**src/rtl/mul_pkg.sv**
```systemverilog
// Shared definitions for the pipelined multiplier: product-width helper and
// per-transaction arithmetic mode encoding.
package mul_pkg;

    localparam logic MUL_UNSIGNED = 1'b0;
    localparam logic MUL_SIGNED   = 1'b1;

    function automatic int prod_w(input int a_w, input int b_w);
        return a_w + b_w;
    endfunction

endpackage

```
**src/rtl/mul_pipe_stage.sv**
```systemverilog
// One retiming slice {valid, data} of the multiplier pipeline; holds when en=0.
module mul_pipe_stage #(
    parameter int W = 8
) (
    input  logic         clk,
    input  logic         rst_n,
    input  logic         en,
    input  logic         in_valid,
    input  logic [W-1:0] in_data,
    output logic         out_valid,
    output logic [W-1:0] out_data
);

    // NOTE: data is reset along with valid so the output bus reads 0 straight
    // out of reset; between valid beats it may load whatever arrives.
    always_ff @(posedge clk or negedge rst_n) begin
        if (!rst_n) begin
            out_valid <= 1'b0;
            out_data  <= '0;
        end else if (en) begin
            out_valid <= in_valid;
            out_data  <= in_data;
        end
    end

endmodule

```
**src/rtl/mul_pipe_top.sv**
```systemverilog
// Pipelined signed/unsigned multiplier with valid/ready handshakes, a sideband
// tag and a single global stall enable driven by the output handshake.
module mul_pipe_top
    import mul_pkg::*;
#(
    parameter int A_W    = 16,
    parameter int B_W    = 16,
    parameter int STAGES = 3,
    parameter int TAG_W  = 4
) (
    input  logic                 clk,
    input  logic                 rst_n,
    input  logic                 in_valid,
    output logic                 in_ready,
    input  logic [A_W-1:0]       in_a,
    input  logic [B_W-1:0]       in_b,
    input  logic                 in_signed,
    input  logic [TAG_W-1:0]     in_tag,
    output logic                 out_valid,
    input  logic                 out_ready,
    output logic [A_W+B_W-1:0]   out_product,
    output logic [TAG_W-1:0]     out_tag,
    output logic                 busy
);

    localparam int P_W = prod_w(A_W, B_W);
    localparam int D_W = P_W + TAG_W;

    logic             en;
    logic             s1_valid;
    logic [A_W-1:0]   s1_a;
    logic [B_W-1:0]   s1_b;
    logic             s1_signed;
    logic [TAG_W-1:0] s1_tag;

    logic             sign_mode;
    logic [P_W-1:0]   a_ext;
    logic [P_W-1:0]   b_ext;
    logic [P_W-1:0]   product;

    logic [STAGES-1:0] v_chain;
    logic [D_W-1:0]    d_chain [STAGES];

    // The whole pipeline freezes only when a result is waiting and unread.
    assign en       = !out_valid || out_ready;
    assign in_ready = en;

    // NOTE: sequential state uses non-blocking assignments so every stage
    // samples the pre-edge value of its neighbour.
    always_ff @(posedge clk or negedge rst_n) begin
        if (!rst_n) begin
            s1_valid  <= 1'b0;
            s1_a      <= '0;
            s1_b      <= '0;
            s1_signed <= MUL_UNSIGNED;
            s1_tag    <= '0;
        end else if (en) begin
            s1_valid  <= in_valid;
            s1_a      <= in_a;
            s1_b      <= in_b;
            s1_signed <= in_signed;
            s1_tag    <= in_tag;
        end
    end

    // Extending both operands to the full product width makes a plain
    // P_W x P_W multiply exact modulo 2^P_W in either mode.
    always_comb begin
        sign_mode = (s1_signed == MUL_SIGNED);
        a_ext     = {{B_W{sign_mode & s1_a[A_W-1]}}, s1_a};
        b_ext     = {{A_W{sign_mode & s1_b[B_W-1]}}, s1_b};
        product   = a_ext * b_ext;
    end

    assign v_chain[0] = s1_valid;
    assign d_chain[0] = {product, s1_tag};

    for (genvar k = 1; k < STAGES; k++) begin : g_stage
        mul_pipe_stage #(
            .W(D_W)
        ) u_stage (
            .clk      (clk),
            .rst_n    (rst_n),
            .en       (en),
            .in_valid (v_chain[k-1]),
            .in_data  (d_chain[k-1]),
            .out_valid(v_chain[k]),
            .out_data (d_chain[k])
        );
    end

    assign out_valid              = v_chain[STAGES-1];
    assign {out_product, out_tag} = d_chain[STAGES-1];
    assign busy                   = |v_chain;

endmodule

```
**config.mk**
```make
export PLATFORM = ihp-sg13g2
export DESIGN_NAME = mul_pipe_top
export DESIGN_NICKNAME = d
export VERILOG_FILES = /design/src/rtl/mul_pkg.sv /design/src/rtl/mul_pipe_stage.sv /design/src/rtl/mul_pipe_top.sv
export SDC_FILE = /design/constraint.sdc
export NUM_CORES = 1
export LEC_CHECK = 0
export BUFFER_PORTS_ARGS = -buffer_cell sg13g2_buf_2
export CORE_ASPECT_RATIO = 2
export CORE_MARGIN = 18
export CORE_UTILIZATION = 53
export DETAILED_ROUTE_END_ITERATION = 7
export HOLD_SLACK_MARGIN = 0.1
export PLACE_DENSITY = 0.78
export SYNTH_ARGS = -nofsm -noshare
export SYNTH_HDL_FRONTEND = slang
export SYNTH_SLANG_ARGS = --single-unit
```
**constraint.sdc**
```tcl
create_clock -name clk -period 5.12 [get_ports clk]
set_clock_uncertainty 0.15 [all_clocks]
set_input_delay 1.024 -clock clk [delete_from_list [all_inputs] [get_ports clk]]
set_output_delay 1.024 -clock clk [all_outputs]
set_load 0.02 [all_outputs]
```
Yosys cells after proc, flatten, opt, wreduce, memory -nomap -nowiden
Index checks and enable logic that the tools add are counted.
- output and inout bits: 39
- register bits: 112
- input port bits: 41
- word-level logic and storage cells: 15
- reduce and logical (&&, ||, !) cells: 3
- multipliers: 1
- bitwise operators: 2
- operator list (kind ; count):
    $mul A17 B17 Y32 ; 1
    $reduce_or A3 Y1 ; 1
    $and A1 B1 Y1 ; 2
    $logic_not A1 Y1 ; 1
    $logic_or A1 B1 Y1 ; 1

Longest topological paths before layout
Gate-level depths: netlist of run 1.
- depth after elaboration: 2
- gate-level depth with buffers: 38

Hierarchy
Synthesis of run 1 repeated with hierarchy kept, for this count alone.
- cell total of the unflattened synthesis: 2736
- area total of the unflattened synthesis: 33308.5 µm²
- by module, submodules not included (module ; area each (µm²) ; times used ; cells an instance):
    mul_pipe_top ; 27952.4 ; 1 ; 2580
    mul_pipe_stage ; 2678.1 ; 2 ; 78

Worst setup path before layout of run 1
No wires, ideal clock.
- kind: reg2reg
- start point: register s1_a[3]
- end point: register g_stage[1].u_stage.out_data[35]
- arrival: 3.994 ns
- period minus slack after synthesis: 4.265 ns
- cell stages (with the launch flop): 37
- required time: 4.849 ns
- setup slack: 0.855 ns
- path buffers: 6
- setup time: 0.121 ns
- path through: dfrbpq_1 -> buf_4 -> buf_8 -> buf_8 -> nand2_1 -> xnor2_1 -> xnor2_1 -> xor2_1 -> xor2_1 -> xnor2_1 -> nand3b_1 -> nand2_1 -> xor2_1 -> xnor2_1 -> or2_1 -> a21o_1 -> buf_1 -> and2_1 -> or3_1 -> a221oi_1 -> buf_4 -> a221oi_1 -> buf_2 -> a221oi_1 -> nor3_1 -> o21ai_1 -> a21oi_2 -> o21ai_1 -> a21oi_2 -> o21ai_1 -> a21oi_2 -> o21ai_1 -> a22oi_1 -> o21ai_1 -> a22oi_1 -> xnor2_1 -> a21oi_2
- word-level cells in the longest chain between the ends: 1
- ends and longest elaborated chain (what ; line ; text):
    from (decl) ; mul_pipe_top.sv:31 ; logic [A_W-1:0] s1_a;
    from (signal assigned) ; mul_pipe_top.sv:59 ; s1_a <= in_a;
    $mul A17 B17 Y32 ; mul_pipe_top.sv:72 ; product = a_ext * b_ext;
    to (signal assigned) ; mul_pipe_stage.sv:22 ; out_data <= in_data;
    to (decl) ; mul_pipe_stage.sv:11 ; output logic [W-1:0] out_data
Every way passes these cells.
A chain may end at the register's enable or synchronous reset.

Worst setup path after layout of run 1
- start point: register s1_b[9]
- end point: register g_stage[1].u_stage.out_data[35]
- word-level cells in the longest chain between the ends: 1
- ends and longest elaborated chain (what ; line ; text):
    from (decl) ; mul_pipe_top.sv:32 ; logic [B_W-1:0] s1_b;
    from (signal assigned) ; mul_pipe_top.sv:60 ; s1_b <= in_b;
    $mul A17 B17 Y32 ; mul_pipe_top.sv:72 ;
Every way passes these cells.

==> results of run 1 <==
## registers in the layout, summed over array words and instances (netlist names)
name                       flops
g_stage.u_stage.out_data      72
g_stage.u_stage.out_valid      2
s1_a                          16
s1_b                          16
s1_signed                      1
s1_tag                         4
s1_valid                       1
## layout by cell type (no fill, tap or decap)
cell type	count
nor2b_1	48
buf_1	275
or2_1	67
inv_1	61
a221oi_1	15
nor3_1	20
xnor2_1	421
mux2_2	1
nand2_2	5
buf_8	5
a21o_1	46
o21ai_1	290
buf_16	17
or3_1	6
nand4_1	44
inv_2	1
nor4_1	4
nand3b_1	8
and2_2	1
and4_1	1
nor2b_2	2
and3_1	11
nor4_2	1
a21oi_2	9
a22oi_1	60
buf_4	6
and2_1	80
dfrbpq_2	5
xor2_1	134
a21oi_1	147
mux2_1	84
nand2_1	468
dfrbpq_1	107
nand3_1	54
buf_2	149
nor2_1	190
nand2b_1	76
nor2_2	2
## worst paths after layout
path / endpoint / startpoint / cells after the start
max in group asynchronous: g_stage[2].u_stage.out_data[26] / rst_n / 5
setup reg to reg: g_stage[1].u_stage.out_data[35] / s1_b[9] / 32
hold / removal: g_stage[1].u_stage.out_data[31] / g_stage[1].u_stage.out_data[31] / 2
setup / recovery: g_stage[1].u_stage.out_data[35] / s1_b[9] / 32
min in group asynchronous: s1_b[1] / rst_n / 1
hold reg to reg: g_stage[1].u_stage.out_data[31] / g_stage[1].u_stage.out_data[31] / 2
## cell families after synthesis
family / count (synthesis)
buffers and inverters: 333
xor gates and xnor gates: 555
DFF: 112
AOI/OAI and AO/OA: 567
and+or+nand+nor: 1088
muxes: 85
## per-stage QoR
| stage | area [um^2] | worst slack (ns) | util (%) | hold WS (ns) | std cells |
|---|---|---|---|---|---|
| after floorplan | 32400 | 0.855 | - | 0.110 | 2740 |
| after global placement | 32500 | 0.156 | 53.7 | 0.123 | 2810 |
| after detailed placement | 32500 | 0.135 | 53.7 | 0.126 | 2810 |
| after CTS | 33300 | 0.127 | 54.9 | 0.115 | 2827 |
| after global routing | 34200 | -0.0657 | 56.4 | 0.128 | 2921 |
| final | 34200 | 0.168 | 56.4 | 0.134 | 2921 |
## timing repair
action,4_1_cts,5_1_grt
resized for setup,0,52
setup buffers,0,94
endpoints found under the setup margin,0,5
## cell type report
type	instances	area (um^2)
Clock buffer	17	771
Fill cell	3493	26400
Inverter	62	339
Multi-Input combinational cell	2295	24000
Sequential cell	112	5500
Timing Repair Buffer	435	3550
## metal layers
layer / GRT usage [%] / vias up / share of wire, %
Metal5: 0 / - / 0.086
Metal4: 4.68 / 24 / 18
Metal3: 10.9 / 1260 / 28
Metal2: 35.5 / 8500 / 54
Metal1: - / 9368 / -
## critical path: cells and delay by family, from the launching register on
family	cells	cell delay, ns
compound gates	17	2.30
xor+xnor	7	1.08
simple gates	6	0.73
buf+inv	2	0.32
flops	1	0.26
==> impl_summary.log, run 1 <==
[metrics] net count of the mapped netlist: 2781
[metrics] number of inserted diodes: 0
[metrics] Post-CTS Hold Buffers: 0
[metrics] biggest fanout along the worst timing path: 8
[metrics] final setup violating endpoints: 0
[metrics] Metal3 routed wirelength: 20800 um
[metrics] antenna violations before repair: 0
[metrics] Starting Density: 53.5%
[metrics] Synth area leaders: xnor2_1, dfrbpq_1, nand2_1
[metrics] TritonCTS clock tree: built
[metrics] max capacitance violation total: 0
[metrics] length of routed Metal4 wiring: 13800 um
[metrics] Crit path largest cell delay: 0.26 ns
[metrics] vias per cell: 6.56
[metrics] Hold Vio Cnt, Final: 0
[metrics] well-tap cell count: 0
[metrics] violated checks: fanout limit
[metrics] tightest slew margin relative to the limit: 83.5%
[metrics] number of clock sinks: 112
[metrics] xor/xnor share of the synthesized area: 24.9%
[metrics] Data required, critical path: 5.09 ns
[metrics] Clk Latency, worst-skew pair: 0.23 ns
[metrics] number of detailed-routing iterations run before antenna repair: 5
[metrics] combinational family with the most area after synthesis: simple AND/OR/NAND/NOR gates
[metrics] iteration-0 DRC count of the detailed router: 1873
[metrics] highest-delay cell along the critical path: dfrbpq_1
[metrics] Remaining DRCs: 0
[metrics] die footprint: 81300 um^2
[metrics] length of routed wiring on Metal2: 40600 um
[metrics] maximum number of buffers from clock root to sink: 2
[metrics] worst min-delay path class: reg -> reg
[metrics] fraction of post-synthesis cell area in the top cell type by area: 18.9%
[metrics] reg2reg setup slack: 0.17 ns
[metrics] sequential area share after synthesis: 16.9%
[metrics] clock edge transition at the registers on the reported setup and hold paths: 0.03 ns
[metrics] Final GP Congestion: 0.515
[metrics] Critical Setup Path Class: reg -> reg
[metrics] Highest Clock Rate: 202 MHz
[metrics] Root Driver: buf_16
[metrics] vias in the first global route: 16100
[metrics] number of flip-flops and latches in the synthesized netlist: 112
[metrics] Vias: 19200
[metrics] maximum number of pins on one net before global-route repair: 17
[metrics] Worst path most repeated cell: o21ai_1
[metrics] number of ports placed on the die boundary: 80
[metrics] synth cell count leaders: nand2_1, xnor2_1, o21ai_1
[metrics] Worst Tran Pin Value: 0.414 ns
[metrics] number of I/O port buffers: 79
[metrics] Core Rows: 92
[metrics] Area Overhead vs Synth: 5.53%
[metrics] Simple-Gate Fraction of Synth Area: 27.4%
[metrics] most used standard cell by instance count after synthesis: nand2_1
[metrics] Antenna Nets Post-Route: 0
[metrics] biggest area consumer among synthesized cells: xnor2_1
[metrics] post-route minimum period: 4.95 ns
[metrics] post-synthesis mux area share: 4.76%
[metrics] max-fanout violation count: 1
[metrics] endpoint type of the worst setup path: register
[metrics] # H-tree levels: 4
[metrics] Netlist cell types: 32
[metrics] Die Wd: 211 um
[metrics] core area: 60600 um^2
[metrics] total half-perimeter wirelength after legalization and detailed placement: 62800 um
[metrics] Total Routing Usage GR: 11.9%
[metrics] status: finished, violations left
[metrics] wire length of the first global-routing pass: 112000 um
[metrics] part of the cycle the worst path needs: 96.7%
[metrics] Final Net Count: 2964
[metrics] detailed-route wire length: 75200 um
[metrics] synthesized-area fraction occupied by ao, oa, aoi and oai cells: 17.1%
[metrics] fraction of layout cells with a size suffix above 1: 6.98%
[metrics] Sum Neg Setup Slack: 0 ns
[metrics] Critical Path AT: 4.92 ns
[metrics] Die Y: 386 um
[metrics] Post-Synthesis Cells: 2740
[metrics] kind of launch point of the worst setup path: register
[metrics] Syn Std Cell Area: 32400 um^2
[metrics] drt wl/cell: 25.8 um
[metrics] Final Max Tran Viols: 0
[metrics] synth warn: 1
[metrics] number of buffers created by CTS: 17
[metrics] remaining global-route overflow: 0
[metrics] Mean Syn Cell Area: 11.8 um^2
[metrics] Post-synth top flop: dfrbpq_1
Power of run 1 is not shown: default switching activity piles up to over one toggle a cycle in this logic, so the estimate is an artifact.
==> inputs of run 2 (changes only) <==
--- a/config.mk
+++ b/config.mk
@@ -5,13 +5,13 @@
 export SDC_FILE = /design/constraint.sdc
 export NUM_CORES = 1
 export LEC_CHECK = 0
-export BUFFER_PORTS_ARGS = -buffer_cell sg13g2_buf_2
 export CORE_ASPECT_RATIO = 2
 export CORE_MARGIN = 18
 export CORE_UTILIZATION = 53
 export DETAILED_ROUTE_END_ITERATION = 7
+export DONT_BUFFER_PORTS = 1
 export HOLD_SLACK_MARGIN = 0.1
-export PLACE_DENSITY = 0.78
+export PLACE_DENSITY = 0.68
 export SYNTH_ARGS = -nofsm -noshare
 export SYNTH_HDL_FRONTEND = slang
 export SYNTH_SLANG_ARGS = --single-unit
==> run 2 against run 1 <==
  * The flow still finishes with violations (fanout limit)
  * Global-route usage barely moved
  * Wire length barely moved
  * Count of clock-buffer cells in the layout stayed put
  * Hold slack got worse by 0.0021 ns
  * Register-to-register slack improved by 0.06 ns
==> impl_summary.log, run 2 (same netlist as run 1, synthesis figures left out) <==
[metrics] startpoint of the most critical hold path: g_stage[1].u_stage.out_data[17]
[metrics] Hold Path Depth: 2
[metrics] # H-tree levels: 4
[metrics] Data required, critical path: 5.09 ns
[metrics] Final Max Tran Viols: 0
[metrics] clock edge transition at the registers on the reported setup and hold paths: 0.03 ns
[metrics] Top Registers: g_stage.u_stage.out_data: 72 flops, s1_a: 16 flops, s1_b: 16 flops
[metrics] Critical Path AT: 4.86 ns
[metrics] maximum number of buffers from clock root to sink: 2
[metrics] violated checks: fanout limit
[metrics] Critical Setup Path Class: reg -> reg
[metrics] Crit path largest cell delay: 0.27 ns
[metrics] biggest fanout along the worst timing path: 8
[metrics] Root Driver: buf_16
[metrics] Die Wd: 211 um
[metrics] max FFs per register: 72
[metrics] number of ports placed on the die boundary: 80
[metrics] total half-perimeter wirelength after legalization and detailed placement: 61800 um
[metrics] Worst R2R Path Depth: 33
[metrics] vias in the first global route: 15800
[metrics] Clk Latency, worst-skew pair: 0.23 ns
[metrics] Core Rows: 92
[metrics] endpoint of the worst-slack reg-to-reg timing path: g_stage[1].u_stage.out_data[35]
[metrics] dominant delay contributor by cell family on the critical path: compound AO/OA/AOI/OAI gates
[metrics] buffers plus inverters on the worst setup path: 3
[metrics] Highest Clock Rate: 204 MHz
[metrics] commonest non-fill, non-tap cell in the layout: nand2_1
[metrics] well-tap cell count: 0
[metrics] max capacitance violation total: 0
[metrics] worst min-delay path class: reg -> reg
[metrics] antenna violations before repair: 0
[metrics] Area Overhead vs Synth: 4.05%
[metrics] drt wl/cell: 26.4 um
[metrics] post-route minimum period: 4.89 ns
[metrics] number of detailed-routing iterations run before antenna repair: 5
[metrics] most frequent cells in the layout: nand2_1, xnor2_1, o21ai_1, buf_1, nor2_1
[metrics] kind of launch point of the worst setup path: register
[metrics] vias per cell: 6.55
[metrics] reg2reg setup slack: 0.23 ns
[metrics] Final GP Congestion: 0.509
[metrics] number of I/O port buffers: 0
[metrics] highest-delay cell along the critical path: xor2_1
[metrics] detailed-route wire length: 75200 um
[metrics] Final Net Count: 2894
[metrics] TritonCTS clock tree: built
[metrics] Hold Vio Cnt, Final: 0
[metrics] Vias: 18700
[metrics] Remaining DRCs: 0
[metrics] Worst path most repeated cell: o21ai_1
[metrics] utilization after layout: 55.7%
[metrics] remaining global-route overflow: 0
[metrics] number of inserted diodes: 0
[metrics] endpoint type of the worst setup path: register
[metrics] Antenna Nets Post-Route: 0
[metrics] register with the most flip-flops: g_stage.u_stage.out_data
[metrics] max-fanout violation count: 1
[metrics] endpoint of the worst hold-timing path: g_stage[1].u_stage.out_data[17]
[metrics] tightest slew margin relative to the limit: 83.0%
[metrics] fraction of layout cells with a size suffix above 1: 5.02%
[metrics] final setup violating endpoints: 0
[metrics] part of the cycle the worst path needs: 95.5%
[metrics] maximum number of pins on one net before global-route repair: 113
[metrics] core area: 60600 um^2
[metrics] wire length of the first global-routing pass: 111000 um
[metrics] iteration-0 DRC count of the detailed router: 1725
[metrics] die footprint: 81300 um^2
[metrics] critical path depth: 33
[metrics] Worst Tran Pin Value: 0.427 ns
[metrics] Total Routing Usage GR: 11.9%
[metrics] number of buffers created by CTS: 17
[metrics] Die Y: 386 um
[metrics] Worst Setup SP: s1_b[4]
[metrics] Starting Density: 53.5%
[metrics] number of clock sinks: 112
[metrics] worst r2r src: s1_b[4]
[metrics] status: finished, violations left
[metrics] Post-CTS Hold Buffers: 0
-- run 2: how the worst max path moves through the flow --
stage	endpoint	slack (ns)
after global routing	g_stage[1].u_stage.out_data[35]	-0.12
after floorplan	g_stage[1].u_stage.out_data[35]	0.86
after CTS	g_stage[1].u_stage.out_data[35]	0.08
after global placement	g_stage[1].u_stage.out_data[35]	0.13
after detailed placement	g_stage[1].u_stage.out_data[35]	0.10
final	g_stage[1].u_stage.out_data[35]	0.23
-- run 2: worst min-delay path: stages, from the launching register on --
cell      delay (ns)
dfrbpq_1        0.18
nand2_1         0.04
o21ai_1         0.04
-- run 2: repair_timing --
item                       4_1_cts  5_1_grt
resized for setup                0       76
setup endpoints to repair        0        4
setup buffers                    0      123
-- run 2: layer usage --
| metal | routed length [um] | vias to the layer above | track usage [%] |
|---|---|---|---|
| Metal1 | - | 9229 | - |
| Metal2 | 41700 | 8302 | 36.3 |
| Metal3 | 21600 | 1123 | 11.7 |
| Metal4 | 11800 | 12 | 3.01 |
| Metal5 | 42 | - | 0 |
-- run 2: layout make-up --
cell class | instances | area, um^2
Fill cell | 3682 | 26900
Multi-Input combinational cell | 2295 | 24100
Sequential cell | 112 | 5520
Clock buffer | 17 | 771
Timing Repair Buffer | 365 | 3020
Inverter | 62 | 337
-- run 2: per-stage QoR --
step,hold slack [ns],setup WS [ns],cells,setup TNS [ns],area (um^2)
2_1_floorplan,0.110,0.855,2740,0,32400
3_3_place_gp,0.124,0.133,2711,0,31700
3_5_place_dp,0.128,0.102,2711,0,31700
4_1_cts,0.119,0.0767,2728,0,32500
5_1_grt,0.134,-0.123,2851,-0.183,33700
6_report,0.132,0.228,2851,0,33700
Power of run 2 is left out for the same reason.
==> inputs of run 3 (changes only) <==
--- a/config.mk
+++ b/config.mk
@@ -6,7 +6,7 @@
 export NUM_CORES = 1
 export LEC_CHECK = 0
 export CORE_ASPECT_RATIO = 2
-export CORE_MARGIN = 18
+export CORE_MARGIN = 20
 export CORE_UTILIZATION = 53
 export DETAILED_ROUTE_END_ITERATION = 7
 export DONT_BUFFER_PORTS = 1
==> run 3 against run 2 <==
  * The flow still finishes with violations (fanout limit)
  * Setup slack improved by 0.025 ns
  * Die area rose by 3.0%
  * Register-to-register slack improved by 0.03 ns
  * Non-clock buffer count fell by 16
  * Via count rose by 0.16%
  * First-iteration DRC count fell by 14%
  * Critical path depth rose by 1
  * Utilization rose by 0.34 points
  * Wire length fell by 0.73%
  * Critical path type unchanged
==> impl_summary.log, run 3 (same netlist as run 1, synthesis figures left out) <==
[metrics] area of the multi-input gates: 24000 um^2
[metrics] Area Overhead vs Synth: 3.54%
[metrics] commonest non-fill, non-tap cell in the layout: nand2_1
[metrics] Remaining DRCs: 0
[metrics] Die Wd: 215 um
[metrics] part of the cycle the worst path needs: 95.1%
[metrics] Starting Density: 54.1%
[metrics] Top Registers: g_stage.u_stage.out_data: 72 flops, s1_a: 16 flops, s1_b: 16 flops
[metrics] vias per cell: 6.59
[metrics] biggest fanout along the worst timing path: 8
[metrics] Antenna Nets Post-Route: 0
[metrics] number of ports placed on the die boundary: 80
[metrics] total half-perimeter wirelength after legalization and detailed placement: 61500 um
[metrics] maximum number of pins on one net before global-route repair: 113
[metrics] Critical Setup Path Class: reg -> reg
[metrics] Vias: 18700
[metrics] fraction of layout cells with a size suffix above 1: 5.11%
[metrics] remaining global-route overflow: 0
[metrics] final setup violating endpoints: 0
[metrics] max capacitance violation total: 0
[metrics] Final Net Count: 2878
[metrics] clock edge transition at the registers on the reported setup and hold paths: 0.03 ns
[metrics] Total Routing Usage GR: 11.5%
[metrics] worst-case setup margin in the final layout: 0.253 ns
[metrics] count of filler cells inserted in the layout: 3557
[metrics] Hold Vio Cnt, Final: 0
[metrics] die footprint: 83700 um^2
[metrics] antenna violations before repair: 0
[metrics] Root Driver: buf_16
[metrics] max FFs per register: 72
[metrics] worst slack after detailed placement: 0.0471 ns
[metrics] well-tap cell count: 0
[metrics] # H-tree levels: 4
[metrics] most frequent cells in the layout: nand2_1, xnor2_1, o21ai_1, buf_1, nor2_1
[metrics] core area: 59900 um^2
[metrics] tightest slew margin relative to the limit: 84.1%
[metrics] iteration-0 DRC count of the detailed router: 1492
[metrics] number of inserted diodes: 0
[metrics] Sum Neg Setup Slack: 0 ns
[metrics] Worst path most repeated cell: o21ai_1
[metrics] non-filler instance count after layout: 2835
[metrics] wire length of the first global-routing pass: 111000 um
[metrics] highest-delay cell along the critical path: xor2_1
[metrics] max-fanout violation count: 1
[metrics] Crit path largest cell delay: 0.32 ns
[metrics] worst min-delay path class: reg -> reg
[metrics] Worst Tran Pin Value: 0.399 ns
[metrics] vias in the first global route: 15900
[metrics] Core Rows: 91
[metrics] Die Y: 390 um
[metrics] Clk Latency, worst-skew pair: 0.23 ns
[metrics] Data required, critical path: 5.09 ns
[metrics] number of buffers created by CTS: 17
[metrics] Final Max Tran Viols: 0
[metrics] number of I/O port buffers: 0
[metrics] violated checks: fanout limit
[metrics] number of clock sinks: 112
[metrics] number of detailed-routing iterations run before antenna repair: 5
[metrics] post-route minimum period: 4.87 ns
[metrics] endpoint type of the worst setup path: register
[metrics] maximum number of buffers from clock root to sink: 2
[metrics] detailed-route wire length: 74700 um
[metrics] kind of launch point of the worst setup path: register
[metrics] Final GP Congestion: 0.523
[metrics] drt wl/cell: 26.3 um
[metrics] status: finished, violations left
[metrics] TritonCTS clock tree: built
[metrics] cell count after placement: 2711
[metrics] combined flip-flop and latch cell area: 5510 um^2
[metrics] Critical Path AT: 4.83 ns
[metrics] Highest Clock Rate: 205 MHz
[metrics] register with the most flip-flops: g_stage.u_stage.out_data
[metrics] worst hold slack: 0.128 ns
## run 3: changes by cell type in the layout (fill, tap and decap cells not counted), moves of 2 or more
cell	change
nor2_2	-2
nor2_1	+2
nand2_2	-8
buf_2	+12
buf_1	-28
buf_8	-4
buf_4	+4
nand2_1	+8
## run 3: timing repair
item                       in CTS  in global routing
hold endpoints to repair        0                  0
hold buffers                    0                  0
gates resized for setup         0                 73
setup buffers                   0                107
setup endpoints to repair       0                  4
## run 3: stage by stage
| step | instance area [um^2] | utilization [%] |
|---|---|---|
| floorplan | 32400 | - |
| global placement | 31700 | 52.9 |
| detailed placement | 31700 | 52.9 |
| CTS | 32500 | 54.2 |
| global route | 33600 | 56.0 |
| finish | 33600 | 56.0 |
## run 3: routing by layer
layer	share of wire, %	GRT usage (%)	wire, um	vias to the layer above
Metal4	14	2.32	10400	6
Metal2	57	34.4	42200	8432
Metal3	30	11.8	22100	1079
Metal1	-	-	-	9179
Metal5	0.0080	0	6	-
## run 3: final cells by class
| class | count | area share (%) |
|---|---|---|
| multi-input cells | 2295 | 71.6 |
| clock buffers | 17 | 2.30 |
| flip-flops and latches | 112 | 16.4 |
| inverters | 62 | 1.01 |
| repair buffers | 349 | 8.62 |
## run 3: critical path: cells and delay by family, from the launching register on
kind                      cells  cell delay [ns]
and+or+nand+nor               3             0.36
DFF                           1             0.23
buffers and inverters         4             0.47
xor gates and xnor gates      7             1.26
AOI/OAI and AO/OA            20             2.27
## run 3: worst paths after layout
check                                                    start                               to  slack [ns]  cells past startpoint
worst max-delay path                                   s1_b[4]  g_stage[1].u_stage.out_data[35]        0.25                     34
worst min-delay path            g_stage[1].u_stage.out_data[8]   g_stage[1].u_stage.out_data[8]        0.13                      2
worst max register to register                         s1_b[4]  g_stage[1].u_stage.out_data[35]        0.25                     34
worst min register to register  g_stage[1].u_stage.out_data[8]   g_stage[1].u_stage.out_data[8]        0.13                      2
max in group asynchronous                                rst_n                        s1_signed        3.84                      0
min in group asynchronous                                rst_n                         s1_b[14]        0.77                      0
Power of run 3 is left out for the same reason.
